Note: the PDK is modified. The flow below ran on IHP SG13G2 with a modified .lib file, in which the cells' delays, pin capacitances and power were randomly rescaled. The results are therefore not those of the original IHP SG13G2. The other PDK files (.lef, .gds, wire RC) are unchanged.

<file path="src/rtl/mem_arb_pkg.sv">
// Shared types and constants for the two-port memory arbiter.
// Latency: n/a (declarations only).
// Backpressure: n/a (declarations only).
package mem_arb_pkg;

  typedef enum logic [1:0] {
    ST_IDLE = 2'd0,
    ST_BUSY = 2'd1,
    ST_RESP = 2'd2
  } state_e;

  // Port ids: instruction fetch and load/store unit
  localparam logic PORT_IF = 1'b0;
  localparam logic PORT_LS = 1'b1;

  // Operation encoding held in the latched request
  localparam logic OP_RD = 1'b0;
  localparam logic OP_WR = 1'b1;

  // Latched request forwarded to the memory while BUSY
  typedef struct packed {
    logic        id;
    logic        op;
    logic [31:0] addr;
    logic [31:0] wdata;
  } req_t;

  // A port asserting both read and write is treated as a write
  function automatic logic decode_op(input logic wr_en);
    return wr_en ? OP_WR : OP_RD;
  endfunction

endpackage

</file>
<file path="src/rtl/arb_grant_sel.sv">
// Combinational winner pick between the fetch port and the load/store port.
// Latency: zero cycles, pure combinational.
// Backpressure: none; the caller samples the grant only while idle.
// Build option ARB_ROUND_ROBIN_EN: contention goes to the port holding priority.
module arb_grant_sel
  import mem_arb_pkg::*;
(
  input  logic req0_i,
  input  logic req1_i,
`ifdef ARB_ROUND_ROBIN_EN
  input  logic prio_i,
`endif
  output logic gnt_vld_o,
  output logic gnt_id_o
);

  // Winner selection; a lone requester always wins
  always_comb begin
    gnt_vld_o = req0_i | req1_i;
    gnt_id_o  = PORT_IF;
    if (req0_i && req1_i) begin
`ifdef ARB_ROUND_ROBIN_EN
      gnt_id_o = prio_i;
`else
      gnt_id_o = PORT_LS;
`endif
    end else if (req1_i) begin
      gnt_id_o = PORT_LS;
    end
  end

endmodule

</file>
<file path="src/rtl/memory_arbiter.sv">
// Shares one single-port data memory between fetch (port 0) and load/store (port 1).
// Latency: with a combinational memory ack, the ack comes 2 cycles after the idle sample.
// Backpressure: requests are held as levels; the loser simply waits for the next idle cycle.
// Build option ARB_ROUND_ROBIN_EN: alternate on contention, otherwise port 1 always wins.
module memory_arbiter
  import mem_arb_pkg::*;
#(
  parameter int TIMEOUT_CYCLES = 16
) (
  input  logic        clk,
  input  logic        rst,
  input  logic        m0_rd_en_i,
  input  logic        m0_wr_en_i,
  input  logic [31:0] m0_addr_i,
  input  logic [31:0] m0_data_i,
  output logic [31:0] m0_data_o,
  output logic        m0_ack_o,
  input  logic        m1_rd_en_i,
  input  logic        m1_wr_en_i,
  input  logic [31:0] m1_addr_i,
  input  logic [31:0] m1_data_i,
  output logic [31:0] m1_data_o,
  output logic        m1_ack_o,
  output logic        mem_rd_en_o,
  output logic        mem_wr_en_o,
  output logic [31:0] mem_addr_o,
  output logic [31:0] mem_data_o,
  input  logic [31:0] mem_data_i,
  input  logic        mem_ack_i,
  output logic        err_o
);

  localparam int CW = (TIMEOUT_CYCLES > 1) ? $clog2(TIMEOUT_CYCLES) : 1;
  localparam logic [CW-1:0] CNT_LAST = CW'(TIMEOUT_CYCLES - 1);

  state_e        state_q, state_d;
  req_t          req_q, req_d;
  logic [CW-1:0] cnt_q, cnt_d;
  logic [31:0]   resp_q, resp_d;
  logic          err_q, err_d;
  logic          gnt_vld, gnt_id;
`ifdef ARB_ROUND_ROBIN_EN
  logic          prio_q, prio_d;
`endif

  arb_grant_sel u_grant_sel (
    .req0_i    (m0_rd_en_i | m0_wr_en_i),
    .req1_i    (m1_rd_en_i | m1_wr_en_i),
`ifdef ARB_ROUND_ROBIN_EN
    .prio_i    (prio_q),
`endif
    .gnt_vld_o (gnt_vld),
    .gnt_id_o  (gnt_id)
  );

  // Next-state: latch the winner in IDLE, wait for ack or timeout in BUSY, pulse in RESP
  always_comb begin
    state_d = state_q;
    req_d   = req_q;
    cnt_d   = cnt_q;
    resp_d  = resp_q;
    err_d   = err_q;
`ifdef ARB_ROUND_ROBIN_EN
    prio_d  = prio_q;
`endif
    case (state_q)
      ST_IDLE: begin
        cnt_d = '0;
        if (gnt_vld) begin
          req_d.id = gnt_id;
          if (gnt_id == PORT_LS) begin
            req_d.op    = decode_op(m1_wr_en_i);
            req_d.addr  = m1_addr_i;
            req_d.wdata = m1_data_i;
          end else begin
            req_d.op    = decode_op(m0_wr_en_i);
            req_d.addr  = m0_addr_i;
            req_d.wdata = m0_data_i;
          end
          err_d   = 1'b0;
          state_d = ST_BUSY;
`ifdef ARB_ROUND_ROBIN_EN
          // Priority passes to the port that did not just win
          prio_d  = ~gnt_id;
`endif
        end
      end
      ST_BUSY: begin
        cnt_d = cnt_q + CW'(1);
        // Ack takes precedence over a timeout landing in the same cycle
        if (mem_ack_i) begin
          resp_d  = (req_q.op == OP_RD) ? mem_data_i : 32'h0;
          err_d   = 1'b0;
          state_d = ST_RESP;
        end else if (cnt_q == CNT_LAST) begin
          resp_d  = 32'h0;
          err_d   = 1'b1;
          state_d = ST_RESP;
        end
      end
      ST_RESP: begin
        state_d = ST_IDLE;
      end
      default: begin
        state_d = ST_IDLE;
      end
    endcase
  end

  // State and datapath registers; reset aborts any transaction in flight
  always_ff @(posedge clk) begin
    if (rst) begin
      state_q <= ST_IDLE;
      req_q   <= '0;
      cnt_q   <= '0;
      resp_q  <= 32'h0;
      err_q   <= 1'b0;
`ifdef ARB_ROUND_ROBIN_EN
      prio_q  <= PORT_LS;
`endif
    end else begin
      state_q <= state_d;
      req_q   <= req_d;
      cnt_q   <= cnt_d;
      resp_q  <= resp_d;
      err_q   <= err_d;
`ifdef ARB_ROUND_ROBIN_EN
      prio_q  <= prio_d;
`endif
    end
  end

  // Outputs decode registered state only; memory sees the latched request
  always_comb begin
    mem_rd_en_o = (state_q == ST_BUSY) && (req_q.op == OP_RD);
    mem_wr_en_o = (state_q == ST_BUSY) && (req_q.op == OP_WR);
    mem_addr_o  = req_q.addr;
    mem_data_o  = req_q.wdata;
    m0_ack_o    = (state_q == ST_RESP) && (req_q.id == PORT_IF);
    m1_ack_o    = (state_q == ST_RESP) && (req_q.id == PORT_LS);
    err_o       = (state_q == ST_RESP) && err_q;
    m0_data_o   = resp_q;
    m1_data_o   = resp_q;
  end

endmodule

</file>
<file path="config.mk">
export PLATFORM = ihp-sg13g2
export DESIGN_NAME = memory_arbiter
export DESIGN_NICKNAME = d
export VERILOG_FILES = /design/src/rtl/mem_arb_pkg.sv /design/src/rtl/arb_grant_sel.sv /design/src/rtl/memory_arbiter.sv
export SDC_FILE = /design/constraint.sdc
export NUM_CORES = 1
export LEC_CHECK = 0
export ABC_CLOCK_PERIOD_IN_PS = 1900
export BUFFER_PORTS_ARGS = -buffer_cell sg13g2_buf_1
export CAP_MARGIN = 20
export CORE_MARGIN = 20
export CORE_UTILIZATION = 45
export DETAILED_ROUTE_END_ITERATION = 12
export LIB_FILES = /design/modified/sg13g2_stdcell_typ_1p20V_25C.lib
export PLACE_DENSITY = 0.76
export SYNTH_ARGS = -nofsm -noshare
export SYNTH_HDL_FRONTEND = slang
export SYNTH_HIERARCHICAL = 1
export SYNTH_SLANG_ARGS = --single-unit
</file>
<file path="constraint.sdc">
create_clock -name clk -period 1.9 [get_ports clk]
set_input_delay 0.19 -clock clk [delete_from_list [all_inputs] [get_ports clk]]
set_output_delay 0.19 -clock clk [all_outputs]
set_load 0.1 [all_outputs]
</file>
<file path="ihp-sg13g2_excerpts/config.mk">
# Some lines of ihp-sg13g2/config.mk
# The design's config.mk overrides what is set with ?=.
export DONT_USE_CELLS += \
sg13g2_lgcp_1 \
sg13g2_sighold \
sg13g2_slgcp_1 \
sg13g2_dfrbp_2
export CORE_MARGIN ?= 17.5
export PLACE_DENSITY ?= 0.65
export MIN_ROUTING_LAYER    ?= Metal2
export MAX_ROUTING_LAYER    ?= Metal5
</file>
<file path="ihp-sg13g2_excerpts/tech.lef">
# Some lines of ihp-sg13g2/lef/sg13g2_tech.lef
LAYER Metal2
  TYPE ROUTING ;
  DIRECTION VERTICAL ;
  PITCH 0.48 ;
  WIDTH 0.20 ;
END Metal2
LAYER Metal3
  TYPE ROUTING ;
  DIRECTION HORIZONTAL ;
  PITCH 0.42 ;
  WIDTH 0.20 ;
END Metal3
LAYER Metal4
  TYPE ROUTING ;
  DIRECTION VERTICAL ;
  PITCH 0.48 ;
  WIDTH 0.20 ;
END Metal4
LAYER Metal5
  TYPE ROUTING ;
  DIRECTION HORIZONTAL ;
  PITCH 0.42 ;
  WIDTH 0.20 ;
END Metal5
# Some lines of ihp-sg13g2/lef/sg13g2_stdcell.lef
SITE CoreSite
  CLASS CORE ;
  SIZE 0.48 BY 3.78 ;
END CoreSite
</file>
<file path="ihp-sg13g2_excerpts/setRC.tcl">
# Some lines of ihp-sg13g2/setRC.tcl
# kohm/um and pF/um, for estimates until the routed wires are extracted.
set_layer_rc -layer Metal2 -resistance 2.53519E-03 -capacitance 1.69121E-04
set_layer_rc -layer Metal3 -resistance 1.54329E-03 -capacitance 1.82832E-04
set_layer_rc -layer Metal4 -resistance 6.31424E-04 -capacitance 1.66454E-04
set_layer_rc -layer Metal5 -resistance 6.84051E-04 -capacitance 8.57431E-05
set_wire_rc -signal -resistance 2.07259E-03 -capacitance 1.73072E-04
set_wire_rc -clock -resistance 2.48603E-03 -capacitance 1.44812E-04
</file>
<file path="ihp-sg13g2_excerpts/modified/cells.lib">
/* modified .lib (not the original values) */
/* An excerpt, not the whole library; the values are the modified ones that the flow read. It holds,
   for a selection of cell families, the type with the most total area after synthesis of run 1.
   Some cells of the worst setup path after layout of run 1 are included. Some of that path's arcs
   have their delay table, with only the index points near the path's slews and loads. Further
   tables are examples, with their first few index points only. Everything else is left out. */
/* /design/modified/sg13g2_stdcell_typ_1p20V_25C.lib (modified) */
library (sg13g2_stdcell_typ_1p20V_25C) {
  delay_model : table_lookup;
  capacitive_load_unit (1,pf);
  leakage_power_unit : "1pW";
  time_unit : "1ns";
  voltage_unit : "1V";
  input_threshold_pct_fall : 50;
  input_threshold_pct_rise : 50;
  nom_voltage : 1.2;
  output_threshold_pct_fall : 50;
  output_threshold_pct_rise : 50;
  slew_lower_threshold_pct_fall : 20;
  slew_lower_threshold_pct_rise : 20;
  slew_upper_threshold_pct_fall : 80;
  slew_upper_threshold_pct_rise : 80;
  power_lut_template (POWER_7x7ds1) {
    variable_1 : input_transition_time;
    variable_2 : total_output_net_capacitance;
  }
  lu_table_template (TIMING_DELAY_7x7ds1) {
    variable_1 : input_net_transition;
    variable_2 : total_output_net_capacitance;
  }
  power_lut_template (passive_POWER_7x1ds1) {
    variable_1 : input_transition_time;
  }
  cell (sg13g2_a21oi_1) {
    area : 9.072;
    cell_leakage_power : 105.319;
    pin (Y) {
      direction : "output";
      function : "!((A1*A2)+B1)";
      timing () {
        related_pin : "A1";
        timing_sense : negative_unate;
        timing_type : combinational;
        cell_rise (TIMING_DELAY_7x7ds1) {
          index_1 ("0.0186, 0.0966, 0.174");
          index_2 ("0.001, 0.0234, 0.039");
          values ( \
            "0.0548849, 0.209083, 0.314421", \
            "0.0849979, 0.24706, 0.352894", \
            "0.101482, 0.278989, 0.38617" \
          );
        }
      }
    }
    pin (A1) {
      direction : "input";
      capacitance : 0.00262211;
    }
    pin (A2) {
      direction : "input";
      capacitance : 0.00265306;
    }
    pin (B1) {
      direction : "input";
      capacitance : 0.00250411;
    }
  }
  cell (sg13g2_and2_1) {
    area : 9.072;
    cell_leakage_power : 158.251;
    pin (X) {
      direction : "output";
      function : "(A*B)";
      timing () {
        related_pin : "B";
        timing_sense : positive_unate;
        timing_type : combinational;
        cell_rise (TIMING_DELAY_7x7ds1) {
          index_1 ("0.0186, 0.0966, 0.174, 0.3294");
          index_2 ("0.001, 0.0234, 0.039");
          values ( \
            "0.0907064, 0.178825, 0.23462", \
            "0.130281, 0.21941, 0.275277", \
            "0.157261, 0.247923, 0.303863", \
            "0.196178, 0.290071, 0.345911" \
          );
        }
      }
    }
    pin (A) {
      direction : "input";
      capacitance : 0.00239001;
    }
    pin (B) {
      direction : "input";
      capacitance : 0.00238395;
    }
  }
  cell (sg13g2_buf_1) {
    area : 7.2576;
    cell_leakage_power : 127.968;
    pin (X) {
      direction : "output";
      function : "A";
      timing () {
        related_pin : "A";
        timing_sense : positive_unate;
        timing_type : combinational;
        cell_rise (TIMING_DELAY_7x7ds1) {
          index_1 ("0.0186, 0.0966");
          index_2 ("0.0234, 0.039, 0.0648, 0.108, 0.18, 0.3");
          values ( \
            "0.0899457, 0.123935, 0.180039, 0.273756, 0.42995, 0.690042", \
            "0.116398, 0.150443, 0.206458, 0.300319, 0.456437, 0.716781" \
          );
        }
      }
    }
    pin (A) {
      direction : "input";
      capacitance : 0.00190125;
    }
  }
  cell (sg13g2_dfrbpq_1) {
    area : 48.9888;
    cell_leakage_power : 694.302;
    pin (Q) {
      direction : "output";
      function : "IQ";
      timing () {
        related_pin : "CLK";
        timing_sense : non_unate;
        timing_type : rising_edge;
        cell_rise (TIMING_DELAY_7x7ds1) {
          index_1 ("0.0186, 0.0966");
          index_2 ("0.001, 0.0234");
          values ( \
            "0.123486, 0.175029", \
            "0.153168, 0.205165" \
          );
        }
      }
    }
    pin (CLK) {
      direction : "input";
      capacitance : 0.00268659;
      internal_power () {
        rise_power (passive_POWER_7x1ds1) {
          index_1 ("0.0186, 0.0966");
          values ( \
            "0.0144713, 0.0139653" \
          );
        }
      }
    }
    pin (D) {
      direction : "input";
      capacitance : 0.00137703;
    }
    pin (RESET_B) {
      direction : "input";
      capacitance : 0.00493406;
    }
    ff (IQ,IQN) {
      clear : "RESET_B'";
      clocked_on : "CLK";
      next_state : "D";
    }
  }
  cell (sg13g2_inv_1) {
    area : 5.4432;
    cell_leakage_power : 95.1348;
    pin (Y) {
      direction : "output";
      function : "!(A)";
      timing () {
        related_pin : "A";
        timing_sense : negative_unate;
        timing_type : combinational;
        cell_rise (TIMING_DELAY_7x7ds1) {
          index_1 ("0.0186, 0.0966, 0.174");
          index_2 ("0.001, 0.0234");
          values ( \
            "0.0164518, 0.0679175", \
            "0.0318667, 0.101903", \
            "0.0395674, 0.128824" \
          );
        }
      }
    }
    pin (A) {
      direction : "input";
      capacitance : 0.00318287;
    }
  }
  cell (sg13g2_mux2_1) {
    area : 18.144;
    cell_leakage_power : 401.533;
    pin (X) {
      direction : "output";
      function : "(!S*A0)+(S*A1)";
      timing () {
        related_pin : "A0";
        timing_sense : positive_unate;
        timing_type : combinational;
        cell_rise (TIMING_DELAY_7x7ds1) {
          index_1 ("0.0186, 0.0966");
          index_2 ("0.001, 0.0234, 0.039");
          values ( \
            "0.106535, 0.201764, 0.261622", \
            "0.154424, 0.250102, 0.31009" \
          );
        }
      }
      internal_power () {
        related_pin : "S";
        rise_power (POWER_7x7ds1) {
          index_1 ("0.0186, 0.0966");
          index_2 ("0.001, 0.0234, 0.039");
          values ( \
            "0.0151582, 0.0157938, 0.0158397", \
            "0.0150057, 0.015609, 0.0157066" \
          );
        }
      }
    }
    pin (A0) {
      direction : "input";
      capacitance : 0.00261372;
    }
    pin (A1) {
      direction : "input";
      capacitance : 0.00271153;
    }
    pin (S) {
      direction : "input";
      capacitance : 0.00474729;
    }
  }
  cell (sg13g2_nand3b_1) {
    area : 12.7008;
    cell_leakage_power : 239.453;
    pin (Y) {
      direction : "output";
      function : "!(!A_N*B*C)";
      timing () {
        related_pin : "A_N";
        timing_sense : positive_unate;
        timing_type : combinational;
        cell_rise (TIMING_DELAY_7x7ds1) {
          index_1 ("0.0186, 0.0966");
          index_2 ("0.001, 0.0234, 0.039");
          values ( \
            "0.0664386, 0.144595, 0.197027", \
            "0.1069, 0.185822, 0.23843" \
          );
        }
      }
    }
    pin (A_N) {
      direction : "input";
      capacitance : 0.00217811;
    }
    pin (B) {
      direction : "input";
      capacitance : 0.00291363;
    }
    pin (C) {
      direction : "input";
      capacitance : 0.00293004;
    }
  }
  cell (sg13g2_nor2_1) {
    area : 7.2576;
    cell_leakage_power : 69.6557;
    pin (Y) {
      direction : "output";
      function : "!(A+B)";
      internal_power () {
        related_pin : "B";
        rise_power (POWER_7x7ds1) {
          index_1 ("0.0186, 0.0966, 0.174");
          index_2 ("0.001, 0.0234");
          values ( \
            "0.00227585, 0.00270153", \
            "0.00219086, 0.00244346", \
            "0.00234786, 0.00242092" \
          );
        }
      }
    }
    pin (A) {
      direction : "input";
      capacitance : 0.0031319;
    }
    pin (B) {
      direction : "input";
      capacitance : 0.00300663;
    }
  }
  cell (sg13g2_nor2b_1) {
    area : 9.072;
    pin (Y) {
      direction : "output";
      function : "!(A+!B_N)";
      timing () {
        related_pin : "B_N";
        timing_sense : positive_unate;
        timing_type : combinational;
        cell_rise (TIMING_DELAY_7x7ds1) {
          index_1 ("0.0966, 0.174, 0.3294");
          index_2 ("0.001, 0.0234");
          values ( \
            "0.0811803, 0.182478", \
            "0.0977815, 0.199219", \
            "0.121398, 0.223449" \
          );
        }
      }
    }
    pin (A) {
      direction : "input";
      capacitance : 0.00301118;
    }
    pin (B_N) {
      direction : "input";
      capacitance : 0.00233391;
    }
  }
  cell (sg13g2_o21ai_1) {
    area : 9.072;
    cell_leakage_power : 225.419;
    pin (Y) {
      direction : "output";
      function : "!((A1+A2)*B1)";
      timing () {
        related_pin : "A1";
        timing_sense : negative_unate;
        timing_type : combinational;
        cell_rise (TIMING_DELAY_7x7ds1) {
          index_1 ("0.0186, 0.0966, 0.174");
          index_2 ("0.001, 0.0234");
          values ( \
            "0.0688467, 0.230336", \
            "0.0982087, 0.263713", \
            "0.117301, 0.292278" \
          );
        }
      }
    }
    pin (A1) {
      direction : "input";
      capacitance : 0.00360756;
    }
    pin (A2) {
      direction : "input";
      capacitance : 0.00357444;
    }
    pin (B1) {
      direction : "input";
      capacitance : 0.0034343;
    }
  }
  cell (sg13g2_or2_1) {
    area : 9.072;
    cell_leakage_power : 190.726;
    pin (X) {
      direction : "output";
      function : "(A+B)";
      timing () {
        related_pin : "A";
        timing_sense : positive_unate;
        timing_type : combinational;
        cell_rise (TIMING_DELAY_7x7ds1) {
          index_1 ("0.0186, 0.0966");
          index_2 ("0.001, 0.0234, 0.039");
          values ( \
            "0.055803, 0.121118, 0.164116", \
            "0.0925951, 0.158428, 0.201479" \
          );
        }
      }
    }
    pin (A) {
      direction : "input";
      capacitance : 0.00254281;
    }
    pin (B) {
      direction : "input";
      capacitance : 0.00236603;
    }
  }
  cell (sg13g2_tiehi) {
    area : 7.2576;
    cell_leakage_power : 84.7765;
    pin (L_HI) {
      direction : "output";
      function : "1";
    }
  }
}
</file>
# results with the modified .lib
### The excerpt's cells in the synthesized netlist of run 1

Cells by type
* dfrbpq_1: number 105, total area 5143.8 µm²
* mux2_1: number 66, total area 1197.5 µm²
* nor2_1: number 139, total area 1008.8 µm²
* buf_1: number 124, total area 899.9 µm²
* nand3b_1: number 32, total area 406.4 µm²
* o21ai_1: number 33, total area 299.4 µm²
* a21oi_1: number 4, total area 36.3 µm²
* and2_1: number 4, total area 36.3 µm²
* nor2b_1: number 3, total area 27.2 µm²
* or2_1: number 3, total area 27.2 µm²
* tiehi: number 1, total area 7.3 µm²
* inv_1: number 1, total area 5.4 µm²
* other types (14): number 140, total area 1371.6 µm²
* all cells: number 655, total area 10467.2 µm²

### Slew, load and delay along the final worst setup path of run 1

With extracted wires. A load is pins plus wire; the timer also models wire resistance, so a delay can differ from the table's value at that load.

* path kind: reg2out
* launch clock arrival: 0.1990 ns

Arcs
* dfrbpq_1: arc CLK -> Q, transitions rise -> rise, wire delay to the input 0.0000 ns, input transition 0.0199 ns, fanout 3, output load 0.0123 pF, arc delay 0.1500 ns
* buf_1: arc A -> X, transitions rise -> rise, wire delay to the input 0.0000 ns, input transition 0.0465 ns, fanout 8, output load 0.0317 pF, arc delay 0.1172 ns
* nor2b_1: arc B_N -> Y, transitions rise -> rise, wire delay to the input 0.0002 ns, input transition 0.1051 ns, fanout 3, output load 0.0144 pF, arc delay 0.1434 ns
* and2_1: arc B -> X, transitions rise -> rise, wire delay to the input 0.0002 ns, input transition 0.1077 ns, fanout 1, output load 0.0023 pF, arc delay 0.1392 ns
* buf_1: arc A -> X, transitions rise -> rise, wire delay to the input 0.0000 ns, input transition 0.0325 ns, fanout 1, output load 0.1114 pF, arc delay 0.2826 ns

* arrival: 1.0367 ns
* required time: 1.7100 ns
* setup slack: 0.6733 ns

# results with the modified .lib
==> results of run 1 <==
[per-stage QoR]
stage               std cells  setup WS, ns
finish                   1001        0.6733
CTS                      1001        0.6485
global route             1001        0.5589
floorplan                 759        0.8941
global placement          977        0.6035
detailed placement        977        0.5500
[kinds of logic after synthesis]
group	share of synthesized area
other cells	0.0006934
mux	0.1144
compound gates	0.03795
simple gates	0.2352
flops	0.4914
buf+inv	0.1203
[path summary, 6_finish.rpt]
check	from	end	slack [ns]	depth (start not counted)
hold / removal	mem_data_i[27]	m0_data_o[27]	0.14	3
hold reg to reg	mem_addr_o[29]	mem_addr_o[29]	0.23	2
setup reg to reg	cnt_q[1]	m0_data_o[7]	0.71	7
setup / recovery	state_q[1]	m1_ack_o	0.67	4
[routing by layer]
| metal | GRT usage | wire length, um |
|---|---|---|
| Metal4 | 0.003769 | 441 |
| Metal2 | 0.2282 | 13610 |
| Metal3 | 0.1357 | 10910 |
| Metal5 | 0 | 0 |
[synth_stat cells, types with 3 or more instances]
master | count | area (um2)
nor2_1 | 139 | 1009
buf_1 | 124 | 899.9
nand3b_1 | 32 | 406.4
buf_8 | 5 | 117.9
nand2_1 | 36 | 261.3
dfrbpq_1 | 105 | 5144
a21oi_1 | 4 | 36.29
o21ai_1 | 33 | 299.4
and2_1 | 4 | 36.29
nand3_1 | 3 | 27.22
nand2b_1 | 3 | 27.22
buf_2 | 13 | 117.9
nor3_1 | 66 | 598.8
mux2_1 | 66 | 1198
nor2b_1 | 3 | 27.22
or2_1 | 3 | 27.22
buf_4 | 5 | 72.58
[critical path, stage by stage (launching register included)]
cell and delay [ns]:
dfrbpq_1 0.15, buf_1 0.12, nor2b_1 0.14, and2_1 0.14, buf_1 0.28
[power breakdown]
group / switching [mW] / internal (mW) / total [mW]
combinational: 0.998 / 0.383 / 1.38
sequential: 0.0622 / 4.22 / 4.28
clock: 0.588 / 1.50 / 2.09
[cell usage in the layout (no fill, tap or decap), types with 4 or more instances in the layout]
cell and n:
nand2_1 36, dfrbpq_1 105, a21oi_1 4, nor2_1 139, nor3_1 66, o21ai_1 33
tiehi 105, mux2_1 66, nand3b_1 32, inv_1 8, buf_1 364, buf_16 16
and2_1 4
[cell type report]
type | instances | share of cell area
clock inverter | 7 | 0.002840
sequential | 105 | 0.3834
multi-input combinational | 400 | 0.3024
tie | 105 | 0.05680
clock buffer | 17 | 0.05586
timing repair buffer | 366 | 0.1983
inverter | 1 | 0.0004057
[flip-flops by register name, summed over array words and instances, names as in the netlist]
| signal | count |
|---|---|
| m0_data_o | 32 |
| state_q | 2 |
| mem_data_o | 32 |
| req_q | 2 |
| cnt_q | 4 |
| err_q | 1 |
| mem_addr_o | 32 |
==> reports/qor.txt, run 1 <==
Run status: finished, violations left
Violated checks: fanout limit
Die width: 192.5 um
Post-CTS Setup Bufs: 0
Die area: 0.03706 mm2
Root Buffer: buf_8
IO Count: 300
PD cells: 577.6 mW/mm2
VDD IR max: 5.850 mV
Tot Pwr: 7.748 mW
Antenna violations before repair: 0
Max-fanout violation count: 1
Setup TNS: 0 ns
Critical path class: reg2out
GRT Total Usage: 0.08919
Area of the multi-input gates: 0.004057 mm2
Placed cell areas: 0.01263 mm2
Initial Utilization: 0.4666
Worst Path Required: 1.71 ns
Detailed Place HPWL: 21,330 um
DRT Pass-1 Iters: 4
Final hold vios: 0
Clock latency on the worst-skew pair: 0.20 ns
Via density: 4.949
CTS tree: built
Sequential share of the synthesized area: 0.4914
CP endpoint kind: output port
Share of cells above drive strength 1: 0.02198
Leak: 885.4 nW
Die height: 192.5 um
Vias: 4,954
Mapped Area: 0.01047 mm2
Syn Inst Count: 655
Final #Nets: 1,163
Drt drc: 0
Crit Path Max Fanout: 8
Antenna viol nets, final: 0
Count of cells resized by post-cts repair: 0
Syn_area_per_cell: 15.98 um2
Fillers: 1,221
# diodes: 0
Critical path data arrival time: 1.04 ns
Rel. slew slack: 0.8583
Clk buf depth: 2
Wire length per cell: 24.94 um
Unrepaired setup endpoints after global routing: false
Post-layout min period: 1.227 ns
Synth cell types: 26
Hold_ws: 0.1420 ns
Utilization after layout: 0.5981
Hold_buf cts: 0
Fmax: 815.2 MHz
Slew Viols, Final: 0
Reg clk slew, reported paths: 0.02 ns
Largest net degree at the start of global routing: 17
CTS Sinks: 105
Slew @ Worst Pin: 0.3552 ns
Area delta synth->final: 28.17%
Final Cell Area: 0.01342 mm2
Clock buffer count from CTS: 17
Vias in the first global route: 5,317
Min-delay worst type: in2reg
Initial DRC Count: 176
Routed WL: 24,960 um
Yosys reg bits: 105
Fin crit share: 0.6456
CORE AREA: 0.02243 mm2
CP Launch Type: flip-flop
Final setup fails: 0
RePlAce Congestion: 0.6236
Port bufs: 299
YS warnings: 4
Ys flop type: dfrbpq_1
N_taps: 0
MaxCap Viol Count: 0
GR Overflow Total: 0
Number of H-tree levels: 4
Clock Skews: 0.003572 ns
First-pass GRT wire length: 37,300 um
Num rows: 39
FF+latch area: 0.005144 mm2
Power figures use the tool's default switching activity.
==> run 2: changes to the inputs <==
--- a/config.mk
+++ b/config.mk
@@ -5,7 +5,7 @@
 export SDC_FILE = /design/constraint.sdc
 export NUM_CORES = 1
 export LEC_CHECK = 0
-export ABC_CLOCK_PERIOD_IN_PS = 1900
+export ABC_CLOCK_PERIOD_IN_PS = 1200
 export BUFFER_PORTS_ARGS = -buffer_cell sg13g2_buf_1
 export CAP_MARGIN = 20
 export CORE_MARGIN = 20
==> constraint.sdc (replaced) <==
create_clock -name clk -period 1.2 [get_ports clk]
set_input_delay 0.12 -clock clk [delete_from_list [all_inputs] [get_ports clk]]
set_output_delay 0.12 -clock clk [all_outputs]
set_load 0.1 [all_outputs]
# results with the modified .lib
==> run 2 against run 1 <==
  * The run still ends with fanout limit unresolved
  * Non-clock buffer count is 11 higher
  * Global-route usage hardly changed
  * Combinational power is 61% higher
  * Die area stayed put
  * Via count is 1.1% higher
  * Sequential share of layout area is 0.26 points lower
  * First-iteration DRC count is 31% higher
  * Clock skew is 0.0088 ns higher
==> reports/qor.txt, run 2 (synthesis results as in run 1) <==
Run status: finished, violations left
Violated checks: fanout limit
Crit Path Max Fanout: 8 (unchanged)
Antenna violations before repair: 0 (unchanged)
Die height: 192.5 um (unchanged)
Tot Pwr: 12.31 mW (+59%)
GR Overflow Total: 0 (unchanged)
N_taps: 0 (unchanged)
Worst path max stage delay: 0.22 ns (-0.06 ns)
First-pass GRT wire length: 37,050 um (-0.66%)
Port bufs: 299 (unchanged)
Vias in the first global route: 5,299 (-0.34%)
Root Buffer: buf_8
Reg clk slew, reported paths: 0.02 ns (about the same)
Worst Path Required: 1.31 ns (-0.40 ns)
Max-fanout violation count: 1 (unchanged)
Drt drc: 0 (unchanged)
Initial Utilization: 0.4666 (unchanged)
Die area: 0.03706 mm2 (unchanged)
PD cells: 911.1 mW/mm2 (+58%)
Count of cells resized by post-cts repair: 0 (unchanged)
Slew @ Worst Pin: 0.3623 ns (+0.007120 ns)
Hold_buf cts: 0 (unchanged)
Final setup fails: 0 (unchanged)
Wire length per cell: 24.80 um (-0.53%)
Critical-path top delay cell: a21o_1
Metal4 wire length: 588 um (+33%)
Clock latency on the worst-skew pair: 0.21 ns (about the same)
Unrepaired setup endpoints after global routing: false
Slew Viols, Final: 0 (unchanged)
Delay-heaviest family, CP: compound AO/OA/AOI/OAI gates
Critical path class: reg2reg
Final hold vios: 0 (unchanged)
RePlAce Congestion: 0.6228 (-0.13%)
Detailed Place HPWL: 21,490 um (+0.74%)
Post-layout min period: 1.068 ns
Crit path top cell by count: buf_1
WL Metal2: 13,560 um (-0.40%)
Post-Layout Cell Count: 1,012 (+1.1%)
Area delta synth->final: 29.03%
DRT Pass-1 Iters: 4 (unchanged)
Post-CTS Setup Bufs: 0 (unchanged)
Number of H-tree levels: 4 (unchanged)
VDD IR max: 7.250 mV (+24%)
Fin crit share: 0.8898
Rel. slew slack: 0.8555 (-0.002839)
Worst Path Buf+Inv: 2 (unchanged)
Via density: 4.948 (about the same)
Most common cell after layout, fill and taps aside: buf_1
Num rows: 39 (unchanged)
CORE AREA: 0.02243 mm2 (unchanged)
Most frequent cells in the layout: 369 x buf_1, 139 x nor2_1, 105 x dfrbpq_1, 105 x tiehi
Placed Cells: 988 (+1.1%)
Final #Nets: 1,174 (+0.95%)
Largest net degree at the start of global routing: 17 (unchanged)
Setup TNS: 0 ns (unchanged)
Antenna viol nets, final: 0 (unchanged)
CTS Sinks: 105 (unchanged)
IO Count: 300 (unchanged)
CTS tree: built
Wire length on Metal3: 10,950 um (+0.43%)
Share of cells above drive strength 1: 0.02767 (+0.005690)
Clock Skews: 0.01239 ns (+0.008818 ns)
# diodes: 0 (unchanged)
Leak: 882.7 nW (-0.31%)
CP Launch Type: flip-flop
GRT Total Usage: 0.08964 (+0.0004525)
Routed WL: 25,100 um (+0.56%)
Critical path data arrival time: 1.18 ns (+0.14 ns)
Clk buf depth: 2 (unchanged)
MaxCap Viol Count: 0 (unchanged)
Initial DRC Count: 231 (+31%)
Fmax: 936.6 MHz
Clock buffer count from CTS: 17 (unchanged)
Critical path cell sequence: nand4_1, a21o_1, buf_1, buf_1, nand3b_1, o21ai_1
Vias: 5,007 (+1.1%)
Min-delay worst type: in2reg
Die width: 192.5 um (unchanged)
CP endpoint kind: flip-flop
[run 2: metal layers]
layer	GRT usage	vias to the layer above	part of all wire
Metal5	0	-	0
Metal4	0	0	0.023
Metal3	0.1389	73	0.44
Metal2	0.2299	2181	0.54
Metal1	-	2753	-
[run 2: area by class of cell]
type	instances	area [um2]
fill	1215	8925
tie	105	762.0
multi-input combinational	400	4057
clock inverter	7	38.10
timing repair buffer	377	2751
clock buffer	17	749.3
sequential	105	5144
inverter	1	5.443
[run 2: metrics by stage]
stage | util | cell area [um2] | worst slack (ns) | hold WS (ns)
after global placement | 0.5670 | 12720 | 0.1602 | 0.2264
after global routing | 0.6021 | 13510 | 0.01905 | 0.02981
after CTS | 0.6021 | 13510 | 0.09195 | 0.05438
after detailed placement | 0.5670 | 12720 | 0.1140 | 0.2293
final | 0.6021 | 13510 | 0.1323 | 0.06239
after floorplan | - | 11220 | 0.2641 | 0.2198
[run 2: path summary, 6_finish.rpt]
path	from	to	slack, ns	cells after the start
setup reg to reg	cnt_q[1]	m0_data_o[6]	0.13	6
hold / removal	mem_data_i[16]	m0_data_o[16]	0.06	3
setup / recovery	cnt_q[1]	m0_data_o[6]	0.13	6
hold reg to reg	mem_data_o[11]	mem_data_o[11]	0.23	2
[run 2: where the power goes]
group	internal (mW)	total [mW]	switching, mW
Sequential	6.68	6.77	0.0948
Combinational	0.625	2.22	1.59
Clock	2.37	3.31	0.943
Total	9.68	12.3	2.63
[run 2: worst register-to-register path, delay by kind of cell, from the launching register on]
kind                   cells  stage delay (ns)
AND/OR/NAND/NOR            2             0.28
AO/OA/AOI/OAI              2             0.28
buffers and inverters      2             0.24
flip-flops                 1             0.18
==> run 3: changes to the inputs <==
--- a/config.mk
+++ b/config.mk
@@ -5,7 +5,7 @@
 export SDC_FILE = /design/constraint.sdc
 export NUM_CORES = 1
 export LEC_CHECK = 0
-export ABC_CLOCK_PERIOD_IN_PS = 1200
+export ABC_CLOCK_PERIOD_IN_PS = 1100
 export BUFFER_PORTS_ARGS = -buffer_cell sg13g2_buf_1
 export CAP_MARGIN = 20
 export CORE_MARGIN = 20
==> constraint.sdc (replaced) <==
create_clock -name clk -period 1.1 [get_ports clk]
set_input_delay 0.11 -clock clk [delete_from_list [all_inputs] [get_ports clk]]
set_output_delay 0.11 -clock clk [all_outputs]
set_load 0.1 [all_outputs]
# results with the modified .lib
==> run 3 against run 2 <==
  * Sequential power up 9.2%
  * The run still ends with fanout limit unresolved
  * Sequential share of layout area down 0.12 points
  * Die area unchanged
  * Fmax up 1.9%
  * Register-to-register slack worse by 0.08 ns
  * Clock power up 9.7%
  * Clock-buffer cell count unchanged
  * Final cell count up 0.20%
  * Global-route usage down 0.17 points
  * Critical endpoint is now m0_data_o[25]
  * Critical path depth unchanged
  * First-iteration DRC count down 12%
  * Power up 9.2%
==> reports/qor.txt, run 3 (synthesis results as in run 1) <==
Largest net degree at the start of global routing: 17 (unchanged)
Critical path cell sequence: nand4_1, a21o_2, buf_2, buf_1, nand3b_1, o21ai_1
Hold endpoint: m0_data_o[5]
WL Metal2: 13,700 um (+1.0%)
Reg2reg end: m0_data_o[25]
Critical-path top delay cell: a21o_2
Slew @ Worst Pin: 0.3599 ns (-0.002414 ns)
Clk buf depth: 2 (unchanged)
Most common cell after layout, fill and taps aside: buf_1
IO Count: 300 (unchanged)
GRT Total Usage: 0.08799 (-0.001650)
CTS tree: built
Final setup fails: 0 (unchanged)
# diodes: 0 (unchanged)
Number of H-tree levels: 4 (unchanged)
Final #Nets: 1,176 (+0.17%)
Leak: 874.8 nW (-0.90%)
Area delta synth->final: 29.43%
Max-fanout violation count: 1 (unchanged)
Worst hold stages: 3 (unchanged)
Die height: 192.5 um (unchanged)
DRT Pass-1 Iters: 4 (unchanged)
Die area: 0.03706 mm2 (unchanged)
HP Start: mem_data_i[5]
GR Overflow Total: 0 (unchanged)
Die width: 192.5 um (unchanged)
RePlAce Congestion: 0.6280 (+0.83%)
Placed Cells: 989 (+0.10%)
Worst path max stage delay: 0.24 ns (+0.02 ns)
Slew Viols, Final: 0 (unchanged)
MaxCap Viol Count: 0 (unchanged)
Setup TNS: 0 ns (unchanged)
Detailed Place HPWL: 21,460 um (-0.14%)
Clock latency on the worst-skew pair: 0.20 ns (about the same)
Tot Pwr: 13.44 mW (+9.2%)
PD cells: 991.7 mW/mm2 (+8.8%)
Drt drc: 0 (unchanged)
Fin crit share: 0.9524 (+0.06267)
Vias in the first global route: 5,226 (-1.4%)
Routed WL: 24,850 um (-0.98%)
Antenna violations before repair: 0 (unchanged)
CP endpoint kind: flip-flop
First-pass GRT wire length: 36,880 um (-0.47%)
Num rows: 39 (unchanged)
Initial Utilization: 0.4666 (unchanged)
Critical path data arrival time: 1.15 ns (-0.03 ns)
Min-delay worst type: in2reg
Reg clk slew, reported paths: 0.02 ns (about the same)
Metal4 wire length: 210 um (-64%)
Violated checks: fanout limit
Critical path class: reg2reg
Rel. slew slack: 0.8565 (+0.0009620)
CP Launch Type: flip-flop
Port bufs: 299 (unchanged)
Utilization after layout: 0.6040 (+0.001861)
Clock Skews: 0.006312 ns (-0.006079 ns)
Root Buffer: buf_8
Post-layout min period: 1.048 ns (-0.02003 ns)
Wire length per cell: 24.51 um (-1.2%)
R2r setup slk: 0.05 ns (-0.08 ns)
CTS Sinks: 105 (unchanged)
CORE AREA: 0.02243 mm2 (unchanged)
Most frequent cells in the layout: 362 x buf_1, 139 x nor2_1, 105 x dfrbpq_1, 105 x tiehi
N_taps: 0 (unchanged)
Fmax: 954.5 MHz (+1.9%)
Final hold vios: 0 (unchanged)
Vias: 4,908 (-2.0%)
Fillers: 1,227 (+0.99%)
VDD IR max: 15.14 mV (+110%)
Initial DRC Count: 203 (-12%)
Antenna viol nets, final: 0 (unchanged)
Hold_buf cts: 0 (unchanged)
Post-Layout Cell Count: 1,014 (+0.20%)
Crit Path Max Fanout: 8 (unchanged)
Via density: 4.840 (-2.2%)
Reg2reg start: cnt_q[0]
Delay-heaviest family, CP: compound AO/OA/AOI/OAI gates
Run status: finished, violations left
Worst Path Buf+Inv: 2 (unchanged)
Worst Reg-to-Reg Cells: 6 (unchanged)
Worst Path Required: 1.20 ns (-0.11 ns)
Share of cells above drive strength 1: 0.03846 (+0.01079)
Clock buffer count from CTS: 17 (unchanged)
Hold_ws: 0.06145 ns (-0.0009455 ns)
Wire length on Metal3: 10,950 um (about the same)
## run 3: changes by cell type in the layout (fill, tap and decap cells not counted)
cell and change:
buf_2 +8, buf_1 -7, a21o_1 -1, a21o_2 +1, buf_4 +1, nor2b_1 -1, nor2b_2 +1
## run 3: final cells by class
type                       instances  area [um2]  area share
sequential                       105        5144      0.3797
multi-input combinational        400        4062      0.2999
timing repair buffer             379        2787      0.2057
tie                              105       762.0     0.05625
clock buffer                      17       749.3     0.05531
clock inverter                     7       38.10    0.002812
inverter                           1       5.443   0.0004018
## run 3: worst register-to-register path, stage by stage (launching register included)
cell      delay (ns)
dfrbpq_1        0.18
nand4_1         0.19
a21o_2          0.24
buf_2           0.09
buf_1           0.11
nand3b_1        0.08
o21ai_1         0.06
## run 3: where the power goes
| group | switching [mW] | internal, mW |
|---|---|---|
| Clock | 1.04 | 2.59 |
| Sequential | 0.104 | 7.29 |
| Combinational | 1.73 | 0.684 |
## run 3: how the worst max path moves through the flow
stage	startpoint	slack (ns)	endpoint	depth (start not counted)
after global routing	cnt_q[0]	-0.01	m0_data_o[25]	6
after CTS	state_q[0]	0.03	mem_wr_en_o	3
after detailed placement	cnt_q[0]	0.04	m0_data_o[25]	6
after global placement	m0_wr_en_i	0.09	mem_addr_o[27]	8
final	cnt_q[0]	0.05	m0_data_o[25]	6
after floorplan	state_q[1]	0.17	mem_rd_en_o	3
## run 3: routing by layer
metal   vias to the layer above  part of all wire  global-route usage
Metal1                     2758                 -                   -
Metal4                        0            0.0084                   0
Metal3                       30              0.44              0.1371
Metal2                     2120              0.55              0.2248
Metal5                        -                 0                   0
## run 3: stage by stage
stage / cell area [um2] / setup slack, ns
after floorplan: 11220 / 0.1741
after global placement: 12740 / 0.09181
after detailed placement: 12740 / 0.04254
after CTS: 13530 / 0.02688
after global routing: 13550 / -0.01422
final: 13550 / 0.05233
## run 3: repair_timing
item	4_1_cts	5_1_grt
pin swaps	0	2
setup endpoints to repair	3	6
setup buffers	0	1
gates resized for setup	2	3
